==> config.mk <==
export PLATFORM = ihp-sg13g2
export DESIGN_NAME = vga_tile_renderer
export DESIGN_NICKNAME = d
export VERILOG_FILES = /design/src/rtl/vga_tile_pkg.sv /design/src/rtl/vga_tile_renderer_rom.sv /design/src/rtl/vga_tile_renderer.sv
export SDC_FILE = /design/constraint.sdc
export NUM_CORES = 1
export LEC_CHECK = 0
export ABC_AREA = 1
export BUFFER_PORTS_ARGS = -buffer_cell sg13g2_buf_4
export CAP_MARGIN = 15
export CORE_AREA = 20 20 106 109
export DETAILED_ROUTE_END_ITERATION = 6
export DIE_AREA = 0 0 126 129
export HOLD_SLACK_MARGIN = 0.15
export PLACE_DENSITY = 0.5
export SETUP_SLACK_MARGIN = 0.3
export SLEW_MARGIN = 5
export SYNTH_ARGS = -nofsm -noshare
export SYNTH_HDL_FRONTEND = slang
export SYNTH_SLANG_ARGS = --single-unit
==> constraint.sdc <==
create_clock -name iVGA_CLK -period 1.4 [get_ports iVGA_CLK]
set_clock_uncertainty 0.15 [all_clocks]
set_input_delay 0.07 -clock iVGA_CLK [delete_from_list [all_inputs] [get_ports iVGA_CLK]]
set_output_delay 0.07 -clock iVGA_CLK [all_outputs]
set_load 0.05 [all_outputs]
==> src/rtl/vga_tile_pkg.sv <==
// Shared encodings, bar palette and sprite artwork for the snake tile renderer.
package vga_tile_pkg;

  typedef enum logic [1:0] {
    MODE_GAME    = 2'd0,
    MODE_BARS    = 2'd1,
    MODE_CHECKER = 2'd2
  } mode_e;

  typedef enum logic [1:0] {
    ENT_NOTHING = 2'd0,
    ENT_HEAD    = 2'd1,
    ENT_BODY    = 2'd2,
    ENT_FOOD    = 2'd3
  } ent_e;

  localparam int SPRITE_N   = 3;
  localparam int SPRITE_DIM = 16;

  // Per-sprite colour {R,G,B}; the shape rows below gate it on or off.
  localparam logic [2:0] SPRITE_COLOR [SPRITE_N] = '{3'b010, 3'b110, 3'b100};

  // Row y, bit (15 - x): 1 = sprite colour, 0 = black.
  localparam logic [15:0] SPRITE_ROWS [SPRITE_N][SPRITE_DIM] = '{
    '{0: 16'h0000, 15: 16'h0000, default: 16'h7FFE},
    '{0: 16'h0000, 15: 16'h0000, default: 16'hFFFF},
    '{6: 16'h03C0, 7: 16'h03C0, 8: 16'h03C0, 9: 16'h03C0, default: 16'h0000}
  };

  function automatic logic [2:0] bar_rgb(input logic [2:0] bar);
    return {~bar[2], ~bar[0], ~bar[1]};
  endfunction

  function automatic logic [2:0] sprite_rgb(input logic [7:0] s, input logic [3:0] x,
                                            input logic [3:0] y);
    logic [15:0] row;
    row = 16'h0000;
    if (s >= 8'(SPRITE_N)) return 3'b000;
    row = SPRITE_ROWS[s[1:0]][y];
    return row[4'd15 - x] ? SPRITE_COLOR[s[1:0]] : 3'b000;
  endfunction

endpackage

==> src/rtl/vga_tile_renderer_rom.sv <==
// Synchronous sprite ROM: one word per (sprite, local x, local y), 1-cycle read latency.
import vga_tile_pkg::*;

module vga_sprite_rom #(
  parameter int COLOR_W = 1,
  parameter int TILE_W  = 16,
  parameter int TILE_H  = 16,
  parameter int ENT_N   = 4
) (
  input  logic                         clk,
  input  logic [$clog2(ENT_N)-1:0]     sprite,
  input  logic [$clog2(TILE_W)-1:0]    x,
  input  logic [$clog2(TILE_H)-1:0]    y,
  output logic [3*COLOR_W-1:0]         data
);

  logic [2:0] px;

  // Artwork is 16x16; other tile sizes wrap or crop it through the 4-bit casts.
  assign px = sprite_rgb(8'(sprite), 4'(x), 4'(y));

  always_ff @(posedge clk) begin
    data <= {{COLOR_W{px[2]}}, {COLOR_W{px[1]}}, {COLOR_W{px[0]}}};
  end

endmodule

==> src/rtl/vga_tile_renderer.sv <==
// Snake display pixel generator: game sprites, colour bars or checkerboard, 2-cycle latency.
// Optional blinking of one entity is compiled in with VGA_TILE_BLINK_EN.
import vga_tile_pkg::*;

module vga_tile_renderer #(
  parameter int COLOR_W     = 1,
  parameter int TILE_W      = 16,
  parameter int TILE_H      = 16,
  parameter int ENT_N       = 4,
  parameter int BAR_H       = 60,
  parameter int BLINK_ENT   = 1,
  parameter int BLINK_SHIFT = 4
) (
  input  logic                     iVGA_CLK,
  input  logic                     reset,
  input  logic [9:0]               iVGA_X,
  input  logic [9:0]               iVGA_Y,
  input  logic                     iValid,
  input  logic [1:0]               iMode,
  input  logic [$clog2(ENT_N)-1:0] iEnt,
  output logic [COLOR_W-1:0]       oRed,
  output logic [COLOR_W-1:0]       oGreen,
  output logic [COLOR_W-1:0]       oBlue,
  output logic                     oValid
);

  localparam int ENT_W  = $clog2(ENT_N);
  localparam int LX_W   = $clog2(TILE_W);
  localparam int LY_W   = $clog2(TILE_H);
  localparam int LINE_W = $clog2(BAR_H + 1);
  localparam int CW     = 3 * COLOR_W;

  function automatic logic [CW-1:0] expand(input logic [2:0] c);
    return {{COLOR_W{c[2]}}, {COLOR_W{c[1]}}, {COLOR_W{c[0]}}};
  endfunction

  logic              frame_start, line_start;
  logic [1:0]        mode_q, mode_cur;
  logic [LINE_W-1:0] line_q, line_nxt;
  logic [2:0]        bar_q, bar_nxt;
  logic              ent_ok, blank;

  logic              vld_p1;
  logic [1:0]        mode_p1;
  logic              parity_p1, ent_ok_p1;
  logic [2:0]        bar_rgb_p1;
  logic [CW-1:0]     rom_p1;
  logic [CW-1:0]     rgb_sel;
  logic [CW-1:0]     rgb_p2;

  assign frame_start = iValid && (iVGA_X == 10'd0) && (iVGA_Y == 10'd0);
  assign line_start  = iValid && (iVGA_X == 10'd0);
  assign mode_cur    = frame_start ? iMode : mode_q;

  always_comb begin
    line_nxt = line_q;
    bar_nxt  = bar_q;
    if (frame_start) begin
      line_nxt = '0;
      bar_nxt  = 3'd0;
    end else if (line_start) begin
      if (line_q == LINE_W'(BAR_H - 1)) begin
        line_nxt = '0;
        bar_nxt  = (bar_q == 3'd7) ? 3'd7 : bar_q + 3'd1;
      end else begin
        line_nxt = line_q + LINE_W'(1);
      end
    end
  end

`ifdef VGA_TILE_BLINK_EN
  logic [BLINK_SHIFT:0] frame_q, frame_nxt;
  logic                 started_q;

  // The first frame after reset is frame 0, so its start does not count.
  always_comb begin
    frame_nxt = frame_q;
    if (frame_start && started_q) frame_nxt = frame_q + (BLINK_SHIFT + 1)'(1);
  end

  always_ff @(posedge iVGA_CLK or posedge reset) begin
    if (reset) begin
      frame_q   <= '0;
      started_q <= 1'b0;
    end else begin
      frame_q <= frame_nxt;
      if (frame_start) started_q <= 1'b1;
    end
  end

  assign blank = (32'(iEnt) == BLINK_ENT) && frame_nxt[BLINK_SHIFT];
`else
  assign blank = 1'b0;
`endif

  assign ent_ok = (iEnt != ENT_W'(ENT_NOTHING)) && (32'(iEnt) < ENT_N) && !blank;

  vga_sprite_rom #(
    .COLOR_W (COLOR_W),
    .TILE_W  (TILE_W),
    .TILE_H  (TILE_H),
    .ENT_N   (ENT_N)
  ) u_rom (
    .clk    (iVGA_CLK),
    .sprite (iEnt - ENT_W'(1)),
    .x      (iVGA_X[LX_W-1:0]),
    .y      (iVGA_Y[LY_W-1:0]),
    .data   (rom_p1)
  );

  // Stage 1: latch mode, counters and per-pixel attributes
  always_ff @(posedge iVGA_CLK or posedge reset) begin
    if (reset) begin
      mode_q  <= MODE_GAME;
      line_q  <= '0;
      bar_q   <= 3'd0;
      vld_p1  <= 1'b0;
      mode_p1 <= MODE_GAME;
    end else begin
      mode_q  <= mode_cur;
      line_q  <= line_nxt;
      bar_q   <= bar_nxt;
      vld_p1  <= iValid;
      mode_p1 <= mode_cur;
    end
  end

  always_ff @(posedge iVGA_CLK) begin
    parity_p1  <= iVGA_X[LX_W] ^ iVGA_Y[LY_W];
    ent_ok_p1  <= ent_ok;
    bar_rgb_p1 <= bar_rgb(bar_nxt);
  end

  // Stage 2: mode mux on the registered ROM word, then output registers
  always_comb begin
    rgb_sel = '0;
    if (vld_p1) begin
      case (mode_p1)
        MODE_BARS:    rgb_sel = expand(bar_rgb_p1);
        MODE_CHECKER: rgb_sel = parity_p1 ? '0 : '1;
        default:      rgb_sel = ent_ok_p1 ? rom_p1 : '0;
      endcase
    end
  end

  always_ff @(posedge iVGA_CLK or posedge reset) begin
    if (reset) begin
      rgb_p2 <= '0;
      oValid <= 1'b0;
    end else begin
      rgb_p2 <= rgb_sel;
      oValid <= vld_p1;
    end
  end

  assign oRed   = rgb_p2[3*COLOR_W-1 -: COLOR_W];
  assign oGreen = rgb_p2[2*COLOR_W-1 -: COLOR_W];
  assign oBlue  = rgb_p2[COLOR_W-1 -: COLOR_W];

endmodule
# After elaboration in Yosys (flattened, before gate mapping)
# Index checks and enable logic that the tools add are counted.
dict set report word_totals {
  reg_bits 24
  input_bits 27
  output_inout_bits 4
  elab_cells 60
}
dict set report classes {
  n_addsub 4
  n_lt_le_gt_ge 4
  n_eq_ne 4
  muxes 26
  n_bitwise 6
  n_reduce_logical 6
}
# op count
set ops {}
lappend ops {{binary-select mux 256 bit (select 2 bit)} 1}
lappend ops {{2-to-1 mux 256 bit} 2}
lappend ops {{binary-select mux 16 bit (select 4 bit)} 1}
lappend ops {{2-to-1 mux 3 bit} 12}
lappend ops {{2-to-1 mux 16 bit} 2}
lappend ops {{zero test 10 bit} 2}
lappend ops {{2-to-1 mux 6 bit} 3}
lappend ops {{adder 6 x 1 -> 6 bit (second input constant)} 1}
lappend ops {{binary-select mux 3 bit (select 2 bit)} 1}
lappend ops {{equality test 6 bit (second input constant)} 1}
lappend ops {{case mux 3 bit (2 select lines)} 1}
lappend ops {{greater-or-equal comparator 5 bit (second input constant)} 1}
lappend ops {{< comparator 4 x 5 -> 1 bit (second input constant)} 1}
lappend ops {{inverter 4 -> 5 bit} 1}
lappend ops {{binary-select mux 1 bit (select 4 bit)} 1}
lappend ops {{nonzero test 2 bit} 2}
lappend ops {{subtractor 4 bit (first input constant)} 1}
lappend ops {{adder 3 x 1 -> 3 bit (second input constant)} 1}
lappend ops {{equality test 3 bit (second input constant)} 1}
lappend ops {{greater-or-equal comparator 3 bit (second input constant)} 1}
lappend ops {{inverter 1 bit} 3}
lappend ops {{inverter 2 -> 3 bit} 1}
lappend ops {{equality test 2 x 1 -> 1 bit (second input constant)} 1}
lappend ops {{equality test 2 bit (second input constant)} 1}
lappend ops {{5 further kinds} 7}

# Longest topological paths before layout
# Gate-level depths: netlist of the first run.
dict set report depth {
  ltp_word 12
  depth_mapped 9
  mapped_depth_nobuf 9
}

# By module
# From an unflattened synthesis of the first run, not the netlist that was laid out.
dict set report hier_totals {
  cells_unflattened 173
  hier_area_um2 2469.4
}
# module instances cells_per_inst area_each_um2 seq_area_each_um2
set by_module_without_submodules {}
lappend by_module_without_submodules {vga_tile_renderer 1 136 2033.9 1028.8}
lappend by_module_without_submodules {vga_sprite_rom 1 37 435.5 98.0}

# Worst setup path before layout of the first run
# Ideal clock, no wire load.
dict set report synth_path {
  kind {reg2reg}
  start {register line_q[3]}
  end {register bar_rgb_p1[1]}
  setup_ns 0.117
  arrival_ns 0.754
  required_time_ns 1.133
  path_slack_ns 0.378
  path_stages_with_launch 6
  path_buffers 0
  synth_period_minus_slack_ns 1.022
  cell_sequence {dfrbpq_1 -> nand3_1 -> nor2_2 -> nand4_1 -> nor2b_1 -> nand2b_1}
}
dict set report synth_between {
  elab_chain_len 5
}
# element line
set synth_rtl {}
lappend synth_rtl {{start: declaration} vga_tile_renderer.sv:39} ;# logic [LINE_W-1:0] line_q, line_nxt;
lappend synth_rtl {{start signal: assignment} vga_tile_renderer.sv:121} ;# line_q <= line_nxt;
lappend synth_rtl {{equality test 6 bit} vga_tile_renderer.sv:62} ;# if (line_q == LINE_W'(BAR_H - 1)) begin
lappend synth_rtl {{2-to-1 mux 3 bit} vga_tile_renderer.sv:62}
lappend synth_rtl {{2-to-1 mux 3 bit} vga_tile_renderer.sv:61} ;# end else if (line_start) begin
lappend synth_rtl {{2-to-1 mux 3 bit} vga_tile_renderer.sv:58} ;# if (frame_start) begin
lappend synth_rtl {{inverter 1 bit} vga_tile_pkg.sv:31} ;# return {~bar[2], ~bar[0], ~bar[1]};
lappend synth_rtl {{end signal: assignment} vga_tile_renderer.sv:131} ;# bar_rgb_p1 <= bar_rgb(bar_nxt);
lappend synth_rtl {{end: declaration} vga_tile_renderer.sv:46} ;# logic [2:0] bar_rgb_p1;
# No other way between the ends.
# A chain may end at the register's enable or synchronous reset.

# Final worst setup path of the first run
dict set report layout_path {
  start {input iValid}
  end {register line_q[0]}
}
dict set report layout_between {
  elab_chain_len 3
  elab_cells_between_ends 4
  classes_between {1 x mux; 3 x reduce/logical}
}
# element line
set layout_rtl {}
lappend layout_rtl {{start: declaration} vga_tile_renderer.sv:18} ;# input logic iValid,
lappend layout_rtl {{logical AND 1 bit *} {vga_tile_renderer.sv:51, vga_tile_renderer.sv:52}}
lappend layout_rtl {{logical AND 1 bit} vga_tile_renderer.sv:51} ;# assign frame_start = iValid && (iVGA_X == 10'd0) && (iVGA_Y == 10'd0);
lappend layout_rtl {{2-to-1 mux 6 bit / nonzero test 2 bit (equally long branches)} --}
# Every way passes the cells marked *; elsewhere a longest branch is shown, timed or not.

==> summary.txt, run 1 <==
Hold Buf Count CTS -> 11
Rows -> 22
Period minus WS final -> 1090 ps
Largest net degree at the start of global routing -> 8
Metal4 routed WL -> 34 um
Die Y -> 129 um
Synth area leaders -> dfrbpq_1, nor2_1, nand2_1
Yosys reg bits -> 23
Total chip power -> 1.27 mW
N_taps -> 0
First-pass DRT Iterations -> 4
Pins over their fanout limit -> 0
Drt drc -> 0
Mean Syn Cell Area -> 15.3 um2
Max frequency -> 0.920 GHz
Area growth syn-to-layout -> 38.7%
Worst hold path depth -> 1
Die width -> 126 um
CTS buffer count -> 5
Worst-path fanout max -> 4
Gr usage total -> 3.77%
Starting Density -> 30.2%
Die area -> 16300 um2
Num ports -> 31
Per-cell routed wire length -> 20.2 um
CP Capture Type -> flop
Worst Hold Margin -> -180 ps
Register area share after synthesis -> 52.6%
Synth top area share -> 52.6%
CTS tree -> done
Leak -> 270 nW
Worst EP arrival -> 1010 ps
Routed Antenna Nets -> 0
RD Place Congestion -> 0.526
Max cap viols -> 0
CTS Sinks -> 23
Yosys cell types -> 21
Yosys top cell by area -> dfrbpq_1
Final Max Slew Viols -> 0
# fillers -> 469
Metal3 wire length -> 1640 um
Worst Reg-to-Reg Cells -> 6
Slew headroom -> 92.7%
Initial antenna violation count -> 0
Share of layout cells above drive strength 1 -> 28.6%
Clock transition at path regs -> 40 ps
Area occupied by multi-input gates -> 920 um2
DRT iter0 DRCs -> 17
Setup violators final -> 0
Startpoint Class -> primary input
Vias -> 1013
Synth warnings -> 1
Htree depth -> 2
Pwr/cell area -> 427 nW/um2
Post-Synthesis Cells -> 140
Tcrit/Tclk final -> 77.7%
Final setup TNS -> 0 ps
Core Region -> 7110 um2
Register area -> 1130 um2
Non-filler instance count after layout -> 203
Synthesized area -> 2140 um2
Dpl hpwl -> 3320 um
Status -> finished, violations left
Nets -> 231
Worst VDD drop -> 0.00179 V
Worst skew pair latency -> 190 ps
PortBufs -> 30
Leading cell type in the layout, fill and taps excluded -> buf_4
Post-DR vias/cell -> 4.99
Hold WC Path Type -> primary input to flop
First-pass GRT wire length -> 6610 um
Final hold violations -> 3
DRT Metal2 WL -> 2430 um
CTS Root Cell -> buf_4
Vias in the first global route -> 1052
Critical path type -> primary input to flop
Failing checks -> hold timing
CTS Buffer Depth -> 2
Least-Margin Pin Slew -> 184 ps
Antenna diodes -> 0
Commonest non-fill, non-tap cells in the layout -> buf_4, dfrbpq_1, nor2_1, nand2_1, inv_1
WP data required -> 1320 ps
Post-Route WL -> 4110 um
DP Cell Count -> 179
Global route total overflow -> 0
Unrepaired setup endpoints after global routing -> yes
[critical path, cell delays in order]
cell	delay [ps]
buf_4	60
inv_1	30
nor2_2	50
nand2_2	90
nor2_2	80
nand2_2	80
nor3_1	90
a21o_1	90
dlygate4sd3_1	360
[cell usage after synthesis, drive strengths merged]
master / n
nand4: 4
nor2b: 1
xnor2: 3
tiehi: 1
nand2: 20
nor2: 26
a21o: 1
inv: 18
xor2: 2
a21oi: 12
o21ai: 6
and3: 1
nand2b: 4
dfrbpq: 23
nor3: 11
nand3: 7
[power by group]
group	internal (mW)	switching, mW
Combinational	0.0738	0.0475
Clock	0.134	0.134
Sequential	0.877	0.00341
[per-layer routing]
| layer | vias up | track usage (%) | share of wire [%] |
|---|---|---|---|
| Metal1 | 593 | - | - |
| Metal2 | 411 | 10.2 | 59 |
| Metal3 | 9 | 5.52 | 40 |
| Metal4 | 0 | 0 | 0.83 |
| Metal5 | - | 0 | 0 |
[path summary, 6_finish.rpt]
kind	from	end	slack (ps)
min	iValid	vld_p1$_DFF_PP0_	-180
max reg2reg	line_q[3]$_DFFE_PP0P_	bar_q[1]$_DFF_PP0_	350
max in group asynchronous	reset	bar_q[0]$_DFF_PP0_	410
max	iValid	line_q[0]$_DFFE_PP0P_	310
min in group asynchronous	reset	line_q[3]$_DFFE_PP0P_	450
min reg2reg	bar_rgb_p1[0]$_DFF_P_	rgb_p2[0]$_DFF_PP0_	150
[area by class of cell]
cell class,instances,area share (%)
Inverter,18,3.48
Tie cell,7,1.71
Clock buffer,5,2.44
Multi-Input combinational cell,98,31.0
Sequential cell,23,38.0
Clock inverter,1,0.183
Timing Repair Buffer,51,23.2
[kinds of logic (layout without fill, tap and decap cells)]
logic type | Yosys count | after routing | synth area share (%)
other | 1 | 7 | 0.339
and+or+nand+nor | 74 | 74 | 30.7
buffers and inverters | 18 | 75 | 4.83
xor gates and xnor gates | 5 | 5 | 3.39
AOI/OAI and AO/OA | 19 | 19 | 8.21
DFF | 23 | 23 | 52.6
[stage by stage]
stage	area, um2	setup slack (ps)	util, %
CTS	2920	307	41.1
global route	2970	267	41.8
global placement	2640	273	37.2
detailed placement	2640	248	37.2
floorplan	2190	378	-
finish	2970	313	41.8
[repair_timing]
action,4_1_cts,5_1_grt
pin swaps,3,6
endpoints found under the hold margin,22,7
resized for setup,0,6
setup endpoints to repair,4,11
setup buffers,2,5
[flip-flops by register name (all words and copies together), names as in the netlist]
register,cells
parity_p1,1
line_q,6
rgb_p2,3
u_rom.data,2
bar_rgb_p1,3
bar_q,3
oValid,1
ent_ok_p1,1
vld_p1,1
mode_p1,2
Note: power is estimated with default switching activity, not from simulation.
==> run 2, diff against run 1 <==
--- a/config.mk
+++ b/config.mk
@@ -12,7 +12,7 @@
 export DETAILED_ROUTE_END_ITERATION = 6
 export DIE_AREA = 0 0 126 129
 export HOLD_SLACK_MARGIN = 0.15
-export PLACE_DENSITY = 0.5
+export PLACE_DENSITY = 0.52
 export SETUP_SLACK_MARGIN = 0.3
 export SLEW_MARGIN = 5
 export SYNTH_ARGS = -nofsm -noshare
==> constraint.sdc (replaced) <==
create_clock -name iVGA_CLK -period 0.9 [get_ports iVGA_CLK]
set_clock_uncertainty 0.15 [all_clocks]
set_input_delay 0.045 -clock iVGA_CLK [delete_from_list [all_inputs] [get_ports iVGA_CLK]]
set_output_delay 0.045 -clock iVGA_CLK [all_outputs]
set_load 0.05 [all_outputs]
==> run 2 against run 1 <==
The run ends with hold timing, setup timing unresolved. Sequential power up 56%. Critical path type is now flop to flop. Combinational power up 76%. Utilization up 6.2 points. Via count up 17%. Power up 61%. First-iteration DRC count up 59%. Clock power up 72%.
==> summary.txt, run 2 (synthesized netlist as in run 1, its figures left out) <==
Worst VDD drop -> 0.00442 V (+150%)
Routed Antenna Nets -> 0 (unchanged)
DP Cell Count -> 208 (+16%)
Largest register FFs -> 6 (unchanged)
Internal power -> 1.73 mW (+59%)
Worst skew pair latency -> 190 ps (about the same)
Area occupied by multi-input gates -> 1030 um2 (+12%)
Psw -> 318 uW (+72%)
Period minus WS final -> 1040 ps
Tcrit/Tclk final -> 115%
Num ports -> 31 (unchanged)
Register area -> 1140 um2 (+0.80%)
Worst path max stage delay -> 190 ps (-170 ps)
Die width -> 126 um (unchanged)
Pins over their fanout limit -> 0 (unchanged)
Comb power frac -> 10.4% (+0.8 points)
N_taps -> 0 (unchanged)
Area growth syn-to-layout -> 59.3%
Core Region -> 7110 um2 (unchanged)
CP delay by family, top -> simple AND/OR/NAND/NOR gates
Final hold violations -> 12 (+9)
Slew headroom -> 93.8% (+1.1 points)
CP Capture Type -> flop
RD Place Congestion -> 0.503 (-4.4%)
Post-DR vias/cell -> 5.13 (+2.7%)
Die Y -> 129 um (unchanged)
Metal3 wire length -> 1780 um (+8.4%)
Per-cell routed wire length -> 20.3 um (+0.27%)
Worst Hold Margin -> -204 ps (-24.4 ps)
Vias in the first global route -> 1215 (+15%)
Initial antenna violation count -> 0 (unchanged)
Cell area after layout -> 3410 um2 (+15%)
Worst EP arrival -> 960 ps (-50 ps)
Htree depth -> 2 (unchanged)
Die area -> 16300 um2 (unchanged)
Setup WS pre-CTS -> -145 ps (-393 ps)
Total chip power -> 2.05 mW (+61%)
Largest net degree at the start of global routing -> 9 (+1)
# fillers -> 424 (-9.6%)
Leak -> 255 nW (-5.6%)
Worst-path fanout max -> 4 (unchanged)
Setup violators final -> 10 (+10)
Gr usage total -> 4.19% (+0.42 points)
Non-filler instance count after layout -> 231 (+14%)
Starting Density -> 30.2% (unchanged)
Leading cell type in the layout, fill and taps excluded -> buf_1
Final Max Slew Viols -> 0 (unchanged)
Crit-path cells -> nand3_1 > nor2_2 > nand4_1 > buf_2 > nand2_2 > nand2_2 > nor2_1
Max frequency -> 0.965 GHz
CP bufs+invs -> 1 (-2)
First-pass GRT wire length -> 7390 um (+12%)
Rows -> 22 (unchanged)
Critical path type -> flop to flop
Nets -> 257 (+11%)
DRT Metal2 WL -> 2810 um (+16%)
Status -> finished, violations left
Share of layout cells above drive strength 1 -> 41.6% (+13 points)
Dpl hpwl -> 3470 um (+4.4%)
Part of the power in the clock network -> 22.5% (+1.4 points)
Most used cell, CP -> nand2_2
Final WS setup -> -136 ps (-449 ps)
Startpoint Class -> flop
Vias -> 1184 (+17%)
Post-Route WL -> 4690 um (+14%)
CTS Root Cell -> buf_4
CTS tree -> done
Flop pwr share -> 67.1% (-2.2 points)
Clock transition at path regs -> 50 ps (about the same)
CTS Buffer Depth -> 2 (unchanged)
Hold WC Path Type -> primary input to flop
CTS buffer count -> 5 (unchanged)
Least-Margin Pin Slew -> 156 ps (-28.2 ps)
WP data required -> 820 ps (-500 ps)
Antenna diodes -> 0 (unchanged)
Global route total overflow -> 0 (unchanged)
Max cap viols -> 0 (unchanged)
Unrepaired setup endpoints after global routing -> yes
Metal4 routed WL -> 95 um (+180%)
Placed cell areas -> 2920 um2 (+10%)
Failing checks -> hold timing, setup timing
PortBufs -> 30 (unchanged)
Drt drc -> 0 (unchanged)
Biggest register -> line_q
Commonest non-fill, non-tap cells in the layout -> buf_1, buf_4, dfrbpq_1, nor2_2, inv_1
Pwr/cell area -> 600 nW/um2 (+40%)
Switching Share -> 15.5% (+0.95 points)
First-pass DRT Iterations -> 4 (unchanged)
DRT iter0 DRCs -> 27 (+10)
CTS Sinks -> 23 (unchanged)
CP max-delay cell -> dfrbpq_1
-- run 2: per-layer routing --
metal	GRT usage (%)	vias up	part of all wire, %
Metal4	0	0	2.0
Metal1	-	647	-
Metal5	0	-	0
Metal3	5.96	19	38
Metal2	11.6	518	60
-- run 2: area by class of cell --
class	instances	share of cell area, %
inverters	18	3.67
multi-input cells	98	30.3
clock inverters	1	0.159
tie cells	7	1.49
repair buffers	77	28.4
flip-flops and latches	23	33.4
clock buffers	7	2.55
-- run 2: worst paths after layout --
| kind | to | cells past startpoint | slack [ps] | startpoint |
|---|---|---|---|---|
| hold / removal | vld_p1$_DFF_PP0_ | 1 | -200 | iValid |
| hold reg to reg | oValid$_DFF_PP0_ | 0 | 60 | vld_p1$_DFF_PP0_ |
| max in group asynchronous | rgb_p2[1]$_DFF_PP0_ | 3 | 450 | reset |
| min in group asynchronous | bar_q[1]$_DFF_PP0_ | 2 | -30 | reset |
| setup / recovery | bar_q[1]$_DFF_PP0_ | 7 | -140 | line_q[1]$_DFFE_PP0P_ |
| setup reg to reg | bar_q[1]$_DFF_PP0_ | 7 | -140 | line_q[1]$_DFFE_PP0P_ |
-- run 2: power groups by stage --
| stage | Combinational, mW | Sequential, mW | Clock (mW) |
|---|---|---|---|
| floorplan | 0.0537 | 1.40 | 0 |
| global placement | 0.168 | 1.39 | 0 |
| detailed placement | 0.170 | 1.39 | 0 |
| CTS | 0.199 | 1.37 | 0.478 |
| global route | 0.232 | 1.37 | 0.522 |
| finish | 0.213 | 1.37 | 0.460 |
-- run 2: timing repair --
| action | in CTS | in global routing |
|---|---|---|
| setup buffers | 8 | 7 |
| endpoints found under the hold margin | 33 | 29 |
| gates resized for setup | 30 | 13 |
| pin swaps | 18 | 22 |
| setup endpoints to repair | 23 | 23 |
-- run 2: through the flow --
step | util (%) | TNS (ps)
finish | 48.0 | -978
global route | 48.0 | -1650
CTS | 46.0 | -774
floorplan | - | -295
global placement | 41.0 | -1190
detailed placement | 41.0 | -1320
==> run 3, diff against run 2 <==
--- a/config.mk
+++ b/config.mk
@@ -12,7 +12,7 @@
 export DETAILED_ROUTE_END_ITERATION = 6
 export DIE_AREA = 0 0 126 129
 export HOLD_SLACK_MARGIN = 0.15
-export PLACE_DENSITY = 0.52
+export PLACE_DENSITY = 0.49
 export SETUP_SLACK_MARGIN = 0.3
 export SLEW_MARGIN = 5
 export SYNTH_ARGS = -nofsm -noshare
==> run 3 against run 2 <==
The run still ends with hold timing, setup timing unresolved. Register-to-register slack about the same. Utilization decreased by 1.1 points. Power is 1.8% lower. Sequential power barely moved. Critical path type unchanged. Largest cell class unchanged.
==> summary.txt, run 3 (synthesized netlist as in run 1, its figures left out) <==
Worst EP arrival -> 950 ps (about the same)
Pwr/cell area -> 603 nW/um2 (+0.49%)
First-pass GRT wire length -> 6880 um (-6.8%)
CTS buffer count -> 5 (unchanged)
Critical path type -> flop to flop
Status -> finished, violations left
Unrepaired setup endpoints after global routing -> yes
Least-Margin Pin Slew -> 153 ps (-3.15 ps)
Largest register FFs -> 6 (unchanged)
Global route total overflow -> 0 (unchanged)
Antenna diodes -> 0 (unchanged)
Routed Antenna Nets -> 0 (unchanged)
Tcrit/Tclk final -> 114% (-1.5 points)
Worst Hold Margin -> -204 ps (-0.233 ps)
Biggest register -> line_q
Max frequency -> 0.978 GHz (+1.3%)
Failing checks -> hold timing, setup timing
Hold WC Path Type -> primary input to flop
Setup WS pre-CTS -> -202 ps (-57.4 ps)
DRT iter0 DRCs -> 47 (+74%)
Metal4 routed WL -> 65 um (-32%)
First-pass DRT Iterations -> 4 (unchanged)
Max cap viols -> 0 (unchanged)
RD Place Congestion -> 0.576 (+15%)
CTS Sinks -> 23 (unchanged)
Setup violators final -> 10 (unchanged)
Per-cell routed wire length -> 19.1 um (-6.0%)
Clock transition at path regs -> 40 ps (about the same)
Core Region -> 7110 um2 (unchanged)
Die width -> 126 um (unchanged)
Commonest non-fill, non-tap cells in the layout -> buf_1, buf_4, nor2_2, nand2_1, dfrbpq_1
Post-DR vias/cell -> 4.99 (-2.6%)
Period minus WS final -> 1020 ps (-13.7 ps)
Pins over their fanout limit -> 0 (unchanged)
CTS tree -> done
Dpl hpwl -> 3400 um (-2.1%)
Drt drc -> 0 (unchanged)
WP data required -> 830 ps (about the same)
CTS Root Cell -> buf_4
PortBufs -> 30 (unchanged)
# fillers -> 436 (+2.8%)
Leading cell type in the layout, fill and taps excluded -> buf_1
R2R Setup Slk -> -120 ps (about the same)
Area growth syn-to-layout -> 55.7%
Metal3 wire length -> 1930 um (+8.6%)
Die Y -> 129 um (unchanged)
Die area -> 16300 um2 (unchanged)
Gr usage total -> 3.91% (-0.29 points)
Post-Route WL -> 4210 um (-10%)
Num ports -> 31 (unchanged)
Vias in the first global route -> 1164 (-4.2%)
Final Max Slew Viols -> 0 (unchanged)
Htree depth -> 2 (unchanged)
Worst VDD drop -> 0.00371 V (-16%)
CP Capture Type -> flop
DRT Metal2 WL -> 2220 um (-21%)
Worst skew pair latency -> 190 ps (about the same)
Share of layout cells above drive strength 1 -> 44.8% (+3.2 points)
Leak -> 258 nW (+1.3%)
Startpoint Class -> flop
Final WS setup -> -123 ps (+13.7 ps)
Vias -> 1103 (-6.8%)
Largest net degree at the start of global routing -> 9 (unchanged)
Worst hold path depth -> 1 (unchanged)
Initial antenna violation count -> 0 (unchanged)
Worst Reg-to-Reg Cells -> 7 (unchanged)
Slew headroom -> 93.9% (+0.13 points)
Non-filler instance count after layout -> 221 (-4.3%)
DP Cell Count -> 211 (+1.4%)
Rows -> 22 (unchanged)
Final hold violations -> 7 (-5)
CTS Buffer Depth -> 2 (unchanged)
Starting Density -> 30.2% (unchanged)
Worst-path fanout max -> 4 (unchanged)
Nets -> 249 (-3.1%)
N_taps -> 0 (unchanged)
==> run 3: final cells by class <==
| cell class | instances | area, um2 | area share (%) |
|---|---|---|---|
| inverter | 18 | 122 | 3.64 |
| tie | 7 | 50.8 | 1.52 |
| clock inverter | 1 | 5.44 | 0.163 |
| clock buffer | 5 | 72.6 | 2.18 |
| sequential | 23 | 1140 | 34.3 |
| multi-input combinational | 98 | 1040 | 31.3 |
| timing repair buffer | 69 | 900 | 27.0 |
==> run 3: worst max-delay path: stages, from the launching register on <==
cell and delay, ps:
dfrbpq_2 200, nand3_1 110, nor2_2 90, nand4_1 90, buf_2 130, nand2_2 40
nand2_2 50, nor2_2 50
==> run 3: final timing paths <==
kind,start,to
setup / recovery,line_q[3]$_DFFE_PP0P_,bar_q[1]$_DFF_PP0_
min in group asynchronous,reset,bar_q[0]$_DFF_PP0_
setup reg to reg,line_q[3]$_DFFE_PP0P_,bar_q[1]$_DFF_PP0_
hold reg to reg,vld_p1$_DFF_PP0_,oValid$_DFF_PP0_
max in group asynchronous,reset,rgb_p2[2]$_DFF_PP0_
hold / removal,iValid,vld_p1$_DFF_PP0_
==> run 3: power by group <==
| part | switching [mW] | internal, mW | total [mW] |
|---|---|---|---|
| logic | 0.0812 | 0.129 | 0.210 |
| registers | 0.00722 | 1.37 | 1.38 |
| clock network | 0.217 | 0.208 | 0.425 |
| total | 0.305 | 1.70 | 2.01 |
==> run 3: layer usage <==
layer	vias up	track usage [%]	share of wire, %
Metal5	-	0	0
Metal2	466	9.79	53
Metal1	629	-	-
Metal4	0	0	1.5
Metal3	8	6.31	46
==> run 3: what timing repair did <==
item,in CTS,in global routing
cloned,0,0
hold endpoints to repair,36,30
resized for setup,24,19
setup endpoints to repair,23,23
setup buffers,4,0
pin swaps,21,15
==> run 3: per-stage QoR <==
stage / setup TNS [ps] / util [%] / hold slack, ps / area (um2) / total power, mW
2_1_floorplan: -295 / - / -72.8 / 2230 / 1.45
3_3_place_gp: -1390 / 41.2 / 8.81 / 2930 / 1.55
3_5_place_dp: -1610 / 41.2 / 10.3 / 2930 / 1.56
4_1_cts: -958 / 45.3 / -205 / 3220 / 2.01
5_1_grt: -1790 / 47.0 / -221 / 3340 / 2.08
6_report: -831 / 47.0 / -204 / 3340 / 2.01
